===== config.mk =====
export PLATFORM = asap7
export DESIGN_NAME = wb_arbiter
export DESIGN_NICKNAME = d
export VERILOG_FILES = /design/src/rtl/wb_pkg.sv /design/src/rtl/wb_fifo.sv /design/src/rtl/wb_arbiter.sv
export SDC_FILE = /design/constraint.sdc
export NUM_CORES = 1
export LEC_CHECK = 0
export BUFFER_PORTS_ARGS = -buffer_cell BUFx2_ASAP7_75t_R
export CORE_ASPECT_RATIO = 1.25
export CORE_MARGIN = 1
export CORE_UTILIZATION = 35
export CORNER = BC
export DETAILED_ROUTE_END_ITERATION = 10
export PLACE_DENSITY = 0.64
export SYNTH_ARGS = -nofsm -noshare
export SYNTH_HDL_FRONTEND = slang
export SYNTH_HIERARCHICAL = 1
export SYNTH_MINIMUM_KEEP_SIZE = 0
export SYNTH_SLANG_ARGS = --single-unit

===== constraint.sdc =====
# times in ps, capacitances in fF
create_clock -name clk -period 420 [get_ports clk]
set_input_delay 63 -clock clk [delete_from_list [all_inputs] [get_ports clk]]
set_output_delay 63 -clock clk [all_outputs]
set_load 1 [all_outputs]

===== src/rtl/wb_pkg.sv =====
// Shared types and constants for the writeback arbiter.
package wb_pkg;

    typedef enum logic {
        ALU_PRI,
        LD_PRI
    } wb_state_t;

    localparam int unsigned WB_WORD_WIDTH    = 32;
    localparam int unsigned WB_ADDRESS_WIDTH = 5;

    typedef struct packed {
        logic [WB_ADDRESS_WIDTH-1:0] rd;
        logic [WB_WORD_WIDTH-1:0]    data;
    } wb_req_t;

    localparam logic [WB_ADDRESS_WIDTH-1:0] REG_ZERO = '0;

endpackage


===== src/rtl/wb_fifo.sv =====
// Parameterised synchronous FIFO used as the load-result queue.
module wb_fifo #(
    parameter int WIDTH = 37,
    parameter int DEPTH = 2
) (
    input  logic                     clk,
    input  logic                     rst_n,
    input  logic                     push,
    input  logic [WIDTH-1:0]         push_data,
    input  logic                     pop,
    output logic [WIDTH-1:0]         pop_data,
    output logic                     full,
    output logic                     empty,
    output logic [$clog2(DEPTH):0]   count
);

    localparam int PW = $clog2(DEPTH);

    logic [WIDTH-1:0] mem [DEPTH];
    logic [PW-1:0]    wr_ptr;
    logic [PW-1:0]    rd_ptr;
    logic             do_push;
    logic             do_pop;

    assign full     = (count == (PW+1)'(DEPTH));
    assign empty    = (count == '0);
    assign do_push  = push && !full;
    assign do_pop   = pop && !empty;
    assign pop_data = mem[rd_ptr];

    // Power-of-two depth: pointers wrap naturally.
    always_ff @(posedge clk or negedge rst_n) begin
        if (!rst_n) begin
            wr_ptr <= '0;
            rd_ptr <= '0;
            count  <= '0;
        end else begin
            if (do_push) wr_ptr <= wr_ptr + PW'(1);
            if (do_pop)  rd_ptr <= rd_ptr + PW'(1);
            case ({do_push, do_pop})
                2'b10:   count <= count + (PW+1)'(1);
                2'b01:   count <= count - (PW+1)'(1);
                default: count <= count;
            endcase
        end
    end

    always_ff @(posedge clk) begin
        if (do_push) mem[wr_ptr] <= push_data;
    end

endmodule


===== src/rtl/wb_arbiter.sv =====
// Writeback arbiter: merges ALU results and queued load returns into one
// registered register-file write per cycle. Optional counters: WB_PERF_EN.
module wb_arbiter
    import wb_pkg::*;
#(
    parameter int WORD_WIDTH    = 32,
    parameter int ADDRESS_WIDTH = 5,
    parameter int LQ_DEPTH      = 2
) (
    input  logic                        clk,
    input  logic                        rst_n,
    input  logic                        alu_valid,
    output logic                        alu_ready,
    input  logic [ADDRESS_WIDTH-1:0]    alu_rd,
    input  logic [WORD_WIDTH-1:0]       alu_data,
    input  logic                        ld_valid,
    output logic                        ld_ready,
    input  logic [ADDRESS_WIDTH-1:0]    ld_rd,
    input  logic [WORD_WIDTH-1:0]       ld_data,
    output logic                        WEN,
    output logic [ADDRESS_WIDTH-1:0]    WA3,
    output logic [WORD_WIDTH-1:0]       WD3,
    output logic [$clog2(LQ_DEPTH):0]   lq_count
`ifdef WB_PERF_EN
    ,
    output logic [31:0]                 wb_writes,
    output logic [31:0]                 alu_stalls
`endif
);

    localparam int CW = $clog2(LQ_DEPTH) + 1;
    localparam int EW = ADDRESS_WIDTH + WORD_WIDTH;

    wb_state_t state, next_state;

    logic                     lq_full;
    logic                     lq_empty;
    logic                     lq_push;
    logic                     lq_pop;
    logic [EW-1:0]            lq_head;
    logic                     use_alu;
    logic                     sel_valid;
    logic [ADDRESS_WIDTH-1:0] sel_rd;
    logic [WORD_WIDTH-1:0]    sel_data;
    logic [CW-1:0]            next_count;

    assign ld_ready = !lq_full;
    assign lq_push  = ld_valid && !lq_full;

    wb_fifo #(
        .WIDTH (EW),
        .DEPTH (LQ_DEPTH)
    ) u_lq (
        .clk       (clk),
        .rst_n     (rst_n),
        .push      (lq_push),
        .push_data ({ld_rd, ld_data}),
        .pop       (lq_pop),
        .pop_data  (lq_head),
        .full      (lq_full),
        .empty     (lq_empty),
        .count     (lq_count)
    );

    always_ff @(posedge clk or negedge rst_n) begin
        if (!rst_n) state <= ALU_PRI;
        else        state <= next_state;
    end

    // Transitions look at the post-edge occupancy so the switch takes
    // effect in the cycle right after the queue fills or empties.
    always_comb begin
        next_state = state;
        alu_ready  = 1'b0;
        use_alu    = 1'b0;
        lq_pop     = 1'b0;
        next_count = lq_count;
        case (state)
            ALU_PRI: begin
                alu_ready = 1'b1;
                if (alu_valid)      use_alu = 1'b1;
                else if (!lq_empty) lq_pop  = 1'b1;
            end
            LD_PRI: begin
                lq_pop = !lq_empty;
            end
            default: ;
        endcase
        next_count = lq_count + CW'(lq_push) - CW'(lq_pop);
        if (state == ALU_PRI && next_count == CW'(LQ_DEPTH)) next_state = LD_PRI;
        if (state == LD_PRI && next_count == '0)             next_state = ALU_PRI;
    end

    assign sel_valid = use_alu || lq_pop;
    assign sel_rd    = use_alu ? alu_rd   : lq_head[EW-1:WORD_WIDTH];
    assign sel_data  = use_alu ? alu_data : lq_head[WORD_WIDTH-1:0];

    always_ff @(posedge clk or negedge rst_n) begin
        if (!rst_n) begin
            WEN <= 1'b0;
            WA3 <= '0;
            WD3 <= '0;
        end else begin
            WEN <= sel_valid && (sel_rd != ADDRESS_WIDTH'(REG_ZERO));
            if (sel_valid) begin
                WA3 <= sel_rd;
                WD3 <= sel_data;
            end
        end
    end

`ifdef WB_PERF_EN
    always_ff @(posedge clk or negedge rst_n) begin
        if (!rst_n) begin
            wb_writes  <= '0;
            alu_stalls <= '0;
        end else begin
            if (WEN)                     wb_writes  <= wb_writes + 32'd1;
            if (alu_valid && !alu_ready) alu_stalls <= alu_stalls + 32'd1;
        end
    end
`endif

endmodule


==> key figures, run 1 <==
STA
  – Final Setup Violations: 0
  – Final worst-path cycle share: 0.698
  – Max-slew headroom: 0.531
  – Skew final: 3.10 ps
  – Fin crit period: 293 ps
  – Setup TNS Final: 0 ps
  – Unrepaired setup endpoints after global routing: false
  – Hold_ws: 15.9 ps
  – Slew Limit Fails: 0
  – Final hold viol count: 0
  – Peak Freq: 3.41 GHz
  – Pin slew with the least headroom to its limit: 150 ps

Clock network
  – Root Driver: BUFx4
  – Worst-Skew Late Latency: 61 ps
  – Clock Path Buffers: 2
  – CTS buffer count: 17
  – CTS Hold Bufs: 0
  – CTS tree: done
  – H-tree Lvls: 4
  – Post-cts sizing count: 0
  – Clock slew at reported path FFs: 11 ps
  – Setup Buffers After CTS: 0
  – Clock sink total: 117

Critical path
  – Reg-to-Reg End: u_lq/mem[1][35]
  – Worst Path Max Fanout: 50
  – CP Data Arrival Time: 345 ps
  – R2R cell count: 9
  – Capturing element type of the critical path: register
  – CP startpoint: u_lq/count[1]
  – Crit Path Class: register to register
  – End of the critical path: u_lq/mem[1][35]
  – CP Launch Type: register
  – CP required: 472 ps
  – Flop-to-flop setup slack: 127 ps
  – Critical register-to-register path startpoint: u_lq/count[1]

Global routing
  – M3 usage: 0.121
  – Most Crowded Layer GR: M2
  – M4 Usage GRT: 0.0286
  – Largest net degree at the start of global routing: 51
  – Vias in the first global route: 5233
  – GRT overflow: 0
  – GRT M2 Usage: 0.159
  – First-pass GRT wire length: 2600 µm
  – Tot GR Track Use: 0.0685

Pwr
  – Worst IR drop on VDD: 6.60 mV
  – Combinational power share: 0.480
  – Clk pwr share: 0.174
  – Register share of total power: 0.346
  – Cell Int Power: 0.00185 W
  – Switching share of power: 0.325
  – Psw: 0.000890 W
  – Leak Pwr: 53.3 nW
  – Pwr per Cell Area: 27700 nW/µm²

Synth
  – Biggest area consumer among synthesized cells: DFFHQNx1
  – Cell variety after synth: 33
  – Number of synthesized register bits: 117
  – Syn_area_per_cell: 0.137 µm²
  – Ys Warns: 33
  – Post-Syn Instances: 614
  – Syn Std Cell Area: 84.0 µm²
  – Seq/Total Area, Yosys: 0.451
  – Synth area leaders: DFFHQNx1 (26%), DFFASRHQNx1 (19%), OA21x2 (13%)
  – Yosys top cell area share: 0.257

Die
  – Site row count: 63
  – Die area: 306 µm²
  – Core Area: 235 µm²
  – Die H: 19.3 µm
  – # IOs: 120
  – Die Wd: 15.9 µm
  – Starting Density: 0.357

Layout
  – Fraction of layout cells with a size suffix above 1: 0.461
  – Most frequent cells in the layout: BUFx2 (121), OA21x2 (111), INVx1 (78)
  – Post-route cell area: 98.8 µm²
  – Syn-to-layout area delta: 17.6%
  – Final cell count without fillers: 894
  – Fin util: 0.420
  – Most common cell after layout, fill and taps aside: BUFx2
  – Register area: 37.9 µm²
  – Fillers: 1219
  – N_diodes: 0
  – Footprint of the multi-input gates: 37.3 µm²
  – Number of nets in the layout: 833

Worst hold path
  – Hold_sp: alu_data[8]
  – Hold Crit Class: input port to register

Detailed routing
  – Number of routed nets with antenna violations: 0
  – WL per Instance: 1.87 µm
  – 1st-iter DRT viols: 243
  – Vias: 5614
  – Drt pass-1 iters: 4
  – Vias/cell: 6.28
  – Post-Route WL: 1670 µm
  – Remaining DRCs: 0

Place
  – Post-DP HPWL: 1200 µm
  – Post-placement cell count: 862
  – I/O Buffers: 119
  – Cell Area, Placed: 93.8 µm²
  – GP Congestion: 0.514

Status
  – Outcome: complete, no violations

Run
  – Max cap viols: 0
## state kept, by name (all words and copies together) (netlist names)
name,cells
u_lq/mem,74
WD3,32
WA3,5
u_lq/count,2
WEN,1
state,1
u_lq/rd_ptr,1
u_lq/wr_ptr,1
## power by group through the flow
stage                     logic (W)  clock network [W]  registers, W
after floorplan             0.00122                  0      0.000941
after global placement      0.00131                  0      0.000962
after detailed placement    0.00132                  0      0.000960
after CTS                   0.00132           0.000483      0.000949
after global routing        0.00138           0.000496      0.000962
final                       0.00131           0.000476      0.000948
## critical path, stage by stage (launching register included)
cell         delay [ps]
DFFASRHQNx1          52
INVx2                17
AND2x2               23
INVx3                10
AND2x4               18
INVx1                14
AO211x2              46
BUFx6f               37
NAND2x1              19
OA21x2               18
## through the flow
step	power, W	setup slack, ps
after detailed placement	0.00228	139
after global routing	0.00284	121
after global placement	0.00227	144
after floorplan	0.00216	200
final	0.00274	127
after CTS	0.00275	141
## routing by layer
metal | part of all wire | wire (µm)
M7 | 0 | 0
M6 | 0 | 0
M5 | 0.054 | 90
M4 | 0.097 | 163
M3 | 0.44 | 733
M2 | 0.41 | 684
## synthesized netlist by cell type, drive strengths merged
cell type	count
AOI21	1
OA211	3
OAI21	1
AND3	3
AOI211	1
AO21	43
DFFASRHQN	43
AO211	1
AND4	1
AO221	37
DFFHQN	74
OR2	4
BUF	44
AND2	42
INV	82
OA21	111
NAND2	75
NOR2	38
OAI22	1
XOR2	3
TIEHI	2
OR3	2
OR5	2
## final cells by class
cell class / instances / area share
clock buffers: 26 / 0.0459
clock inverters: 6 / 0.00472
inverters: 82 / 0.0376
multi-input cells: 369 / 0.378
flip-flops and latches: 117 / 0.384
well taps: 126 / 0.0372
tie cells: 43 / 0.0190
repair buffers: 125 / 0.0943
## cell families after synthesis
family          Yosys count  synth area share
flops                   117             0.451
buf+inv                 126             0.104
other cells               2           0.00104
simple gates            167             0.175
xor+xnor                  3           0.00590
compound gates          199             0.263
## worst min-delay path by stage
stage | end | slack, ps | cells past startpoint
4_1_cts | WD3[12] | 14 | 2
5_1_grt | WD3[28] | 12 | 2
2_1_floorplan | u_lq/mem[1][10] | 44 | 2
6_report | WD3[8] | 16 | 2
3_3_place_gp | u_lq/mem[1][9] | 45 | 2
3_5_place_dp | u_lq/mem[1][33] | 45 | 2
No activity file was read; power rests on OpenSTA's default activity.
==> run 2, diff against run 1 <==
==> constraint.sdc (replaced) <==
# times in ps, capacitances in fF
create_clock -name clk -period 270 [get_ports clk]
set_input_delay 40.5 -clock clk [delete_from_list [all_inputs] [get_ports clk]]
set_output_delay 40.5 -clock clk [all_outputs]
set_load 1 [all_outputs]
==> run 2 against run 1 <==
  * Power is 63% higher
  * Register-to-register slack lost 110 ps
  * Design area is 7.4% higher
  * Largest cell class unchanged
==> key figures, run 2 (synthesis gave the netlist of run 1 again) <==
Critical path
  – Reg-to-Reg End: u_lq/mem[1][11]
  – CP Launch Type: register
  – Critical register-to-register path startpoint: u_lq/count[1]
  – R2R cell count: 9 (unchanged)
  – Capturing element type of the critical path: register
  – Crit Path Class: register to register
  – Flop-to-flop setup slack: 20 ps (-106 ps)
  – CP Data Arrival Time: 302 ps (-43 ps)
  – End of the critical path: u_lq/mem[1][11]
  – CP startpoint: u_lq/count[1]
  – Worst Path Max Fanout: 46 (-8.0%)
  – CP required: 322 ps (-150 ps)

Global routing
  – Vias in the first global route: 5556 (+6.2%)
  – M3 usage: 0.131 (+0.00960)
  – First-pass GRT wire length: 2710 µm (+4.2%)
  – GRT M2 Usage: 0.164 (+0.00457)
  – GRT overflow: 0 (unchanged)
  – Largest net degree at the start of global routing: 51 (unchanged)
  – Tot GR Track Use: 0.0705 (+0.00200)
  – M4 Usage GRT: 0.0243 (-0.00429)
  – Most Crowded Layer GR: M2

Clock network
  – Root Driver: BUFx4
  – CTS tree: done
  – Clock sink total: 117 (unchanged)
  – Worst-Skew Late Latency: 63 ps (+2 ps)
  – Clock slew at reported path FFs: 11 ps (about the same)
  – H-tree Lvls: 4 (unchanged)
  – CTS buffer count: 17 (unchanged)
  – Setup Buffers After CTS: 0 (unchanged)
  – Clock Path Buffers: 2 (unchanged)

Detailed routing
  – WL per Instance: 1.76 µm (-6.0%)
  – Remaining DRCs: 0 (unchanged)
  – Drt pass-1 iters: 4 (unchanged)
  – Vias/cell: 6.07 (-3.3%)
  – Vias: 5920 (+5.5%)
  – Number of routed nets with antenna violations: 0 (unchanged)
  – Post-Route WL: 1710 µm (+2.5%)
  – 1st-iter DRT viols: 204 (-16%)

STA
  – Fin crit period: 250 ps (-43.7 ps)
  – Skew final: 4.99 ps (+1.89 ps)
  – Setup TNS Final: 0 ps (unchanged)
  – Final worst-path cycle share: 0.924 (+0.226)
  – Hold_ws: 1.41 ps (-14.5 ps)
  – Unrepaired setup endpoints after global routing: false
  – Final Setup Violations: 0 (unchanged)
  – Peak Freq: 4.01 GHz (+18%)
  – Max-slew headroom: 0.502 (-0.0293)
  – Final hold viol count: 0 (unchanged)
  – Pin slew with the least headroom to its limit: 160 ps (+9.39 ps)
  – Slew Limit Fails: 0 (unchanged)

Die
  – Die Wd: 15.9 µm (unchanged)
  – Core Area: 235 µm² (unchanged)
  – # IOs: 120 (unchanged)
  – Starting Density: 0.357 (unchanged)
  – Die H: 19.3 µm (unchanged)
  – Site row count: 63 (unchanged)
  – Die area: 306 µm² (unchanged)

Layout
  – Number of flip-flops in the largest register: 74 (unchanged)
  – N_diodes: 0 (unchanged)
  – Fraction of layout cells with a size suffix above 1: 0.512 (+0.0514)
  – Most common cell after layout, fill and taps aside: BUFx2
  – Syn-to-layout area delta: 26.3%
  – Most flop-heavy register: u_lq/mem
  – Most frequent cells in the layout: BUFx2 (195), OA21x2 (111), INVx1 (78)
  – Largest regs: u_lq/mem x74, WD3 x32, WA3 x5
  – Number of nets in the layout: 915 (+9.8%)
  – Post-route cell area: 106 µm² (+7.4%)

Run
  – Max cap viols: 0 (unchanged)

Pwr
  – Worst IR drop on VDD: 10.6 mV (+61%)
  – Leak Pwr: 58.5 nW (+9.9%)
  – Pwr per Cell Area: 42200 nW/µm² (+52%)

Worst hold path
  – Hold Crit Class: input port to async pin

Place
  – GP Congestion: 0.520 (+1.2%)
  – Cell Area, Placed: 94.5 µm² (+0.81%)
  – Post-DP HPWL: 1220 µm (+2.3%)
  – I/O Buffers: 119 (unchanged)

Status
  – Outcome: complete, no violations
run 2: cell types whose count changed in the layout (fill, tap and decap cells not counted), sizes merged:
cell,before,now
INV,88,85
BUF,151,235
run 2: layout make-up:
class,instances,area [µm²]
Clock buffer,28,5.96
Clock inverter,3,0.219
Fill cell,1236,129
Inverter,82,3.72
Multi-Input combinational cell,369,37.3
Sequential cell,117,37.9
Tap cell,126,3.67
Tie cell,43,1.88
Timing Repair Buffer,207,15.5
run 2: per-layer routing:
layer  vias up  wire (µm)
M1        2419          -
M2        3125        719
M3         289        775
M4          87        128
M5           0         91
M6           0          0
M7           -          0
run 2: report_power, final:
part	total [W]	internal, W	leakage (nW)	switching, W
sequential	0.00146	0.00125	16.3	0.000214
combinational	0.00210	0.00120	36.4	0.000909
clock	0.000905	0.000627	5.88	0.000279
run 2: how the worst min path moves through the flow:
stage | endpoint | slack [ps] | cells past startpoint
floorplan | WA3[0] | 24 | 0
global placement | u_lq/mem[1][21] | 45 | 2
global route | WD3[19] | 0.7 | 3
detailed placement | u_lq/mem[1][7] | 45 | 2
CTS | u_lq/mem[0][17] | 1 | 3
finish | WD3[11] | 1 | 1
run 2: through the flow:
| step | setup slack, ps | power (W) | utilization | instances |
|---|---|---|---|---|
| 3_3_place_gp | 36.2 | 0.00356 | 0.402 | 870 |
| 3_5_place_dp | 34.0 | 0.00357 | 0.402 | 870 |
| 2_1_floorplan | 50.1 | 0.00336 | - | 655 |
| 6_report | 20.4 | 0.00447 | 0.451 | 975 |
| 5_1_grt | 20.0 | 0.00464 | 0.451 | 975 |
| 4_1_cts | 35.3 | 0.00449 | 0.451 | 975 |
run 2: what timing repair did:
item / 4_1_cts / 5_1_grt
hold buffers: 74 / 0
resized for setup: 0 / 0
setup endpoints to repair: 0 / 0
endpoints found under the hold margin: 111 / 0
run 2: critical path, cell delays in order (launching register included):
cell	delay, ps
DFFASRHQNx1	51
INVx2	17
AND2x2	22
INVx3	10
AND2x4	18
INVx1	13
AO211x2	22
BUFx6f	20
NAND2x1	20
OA21x2	18
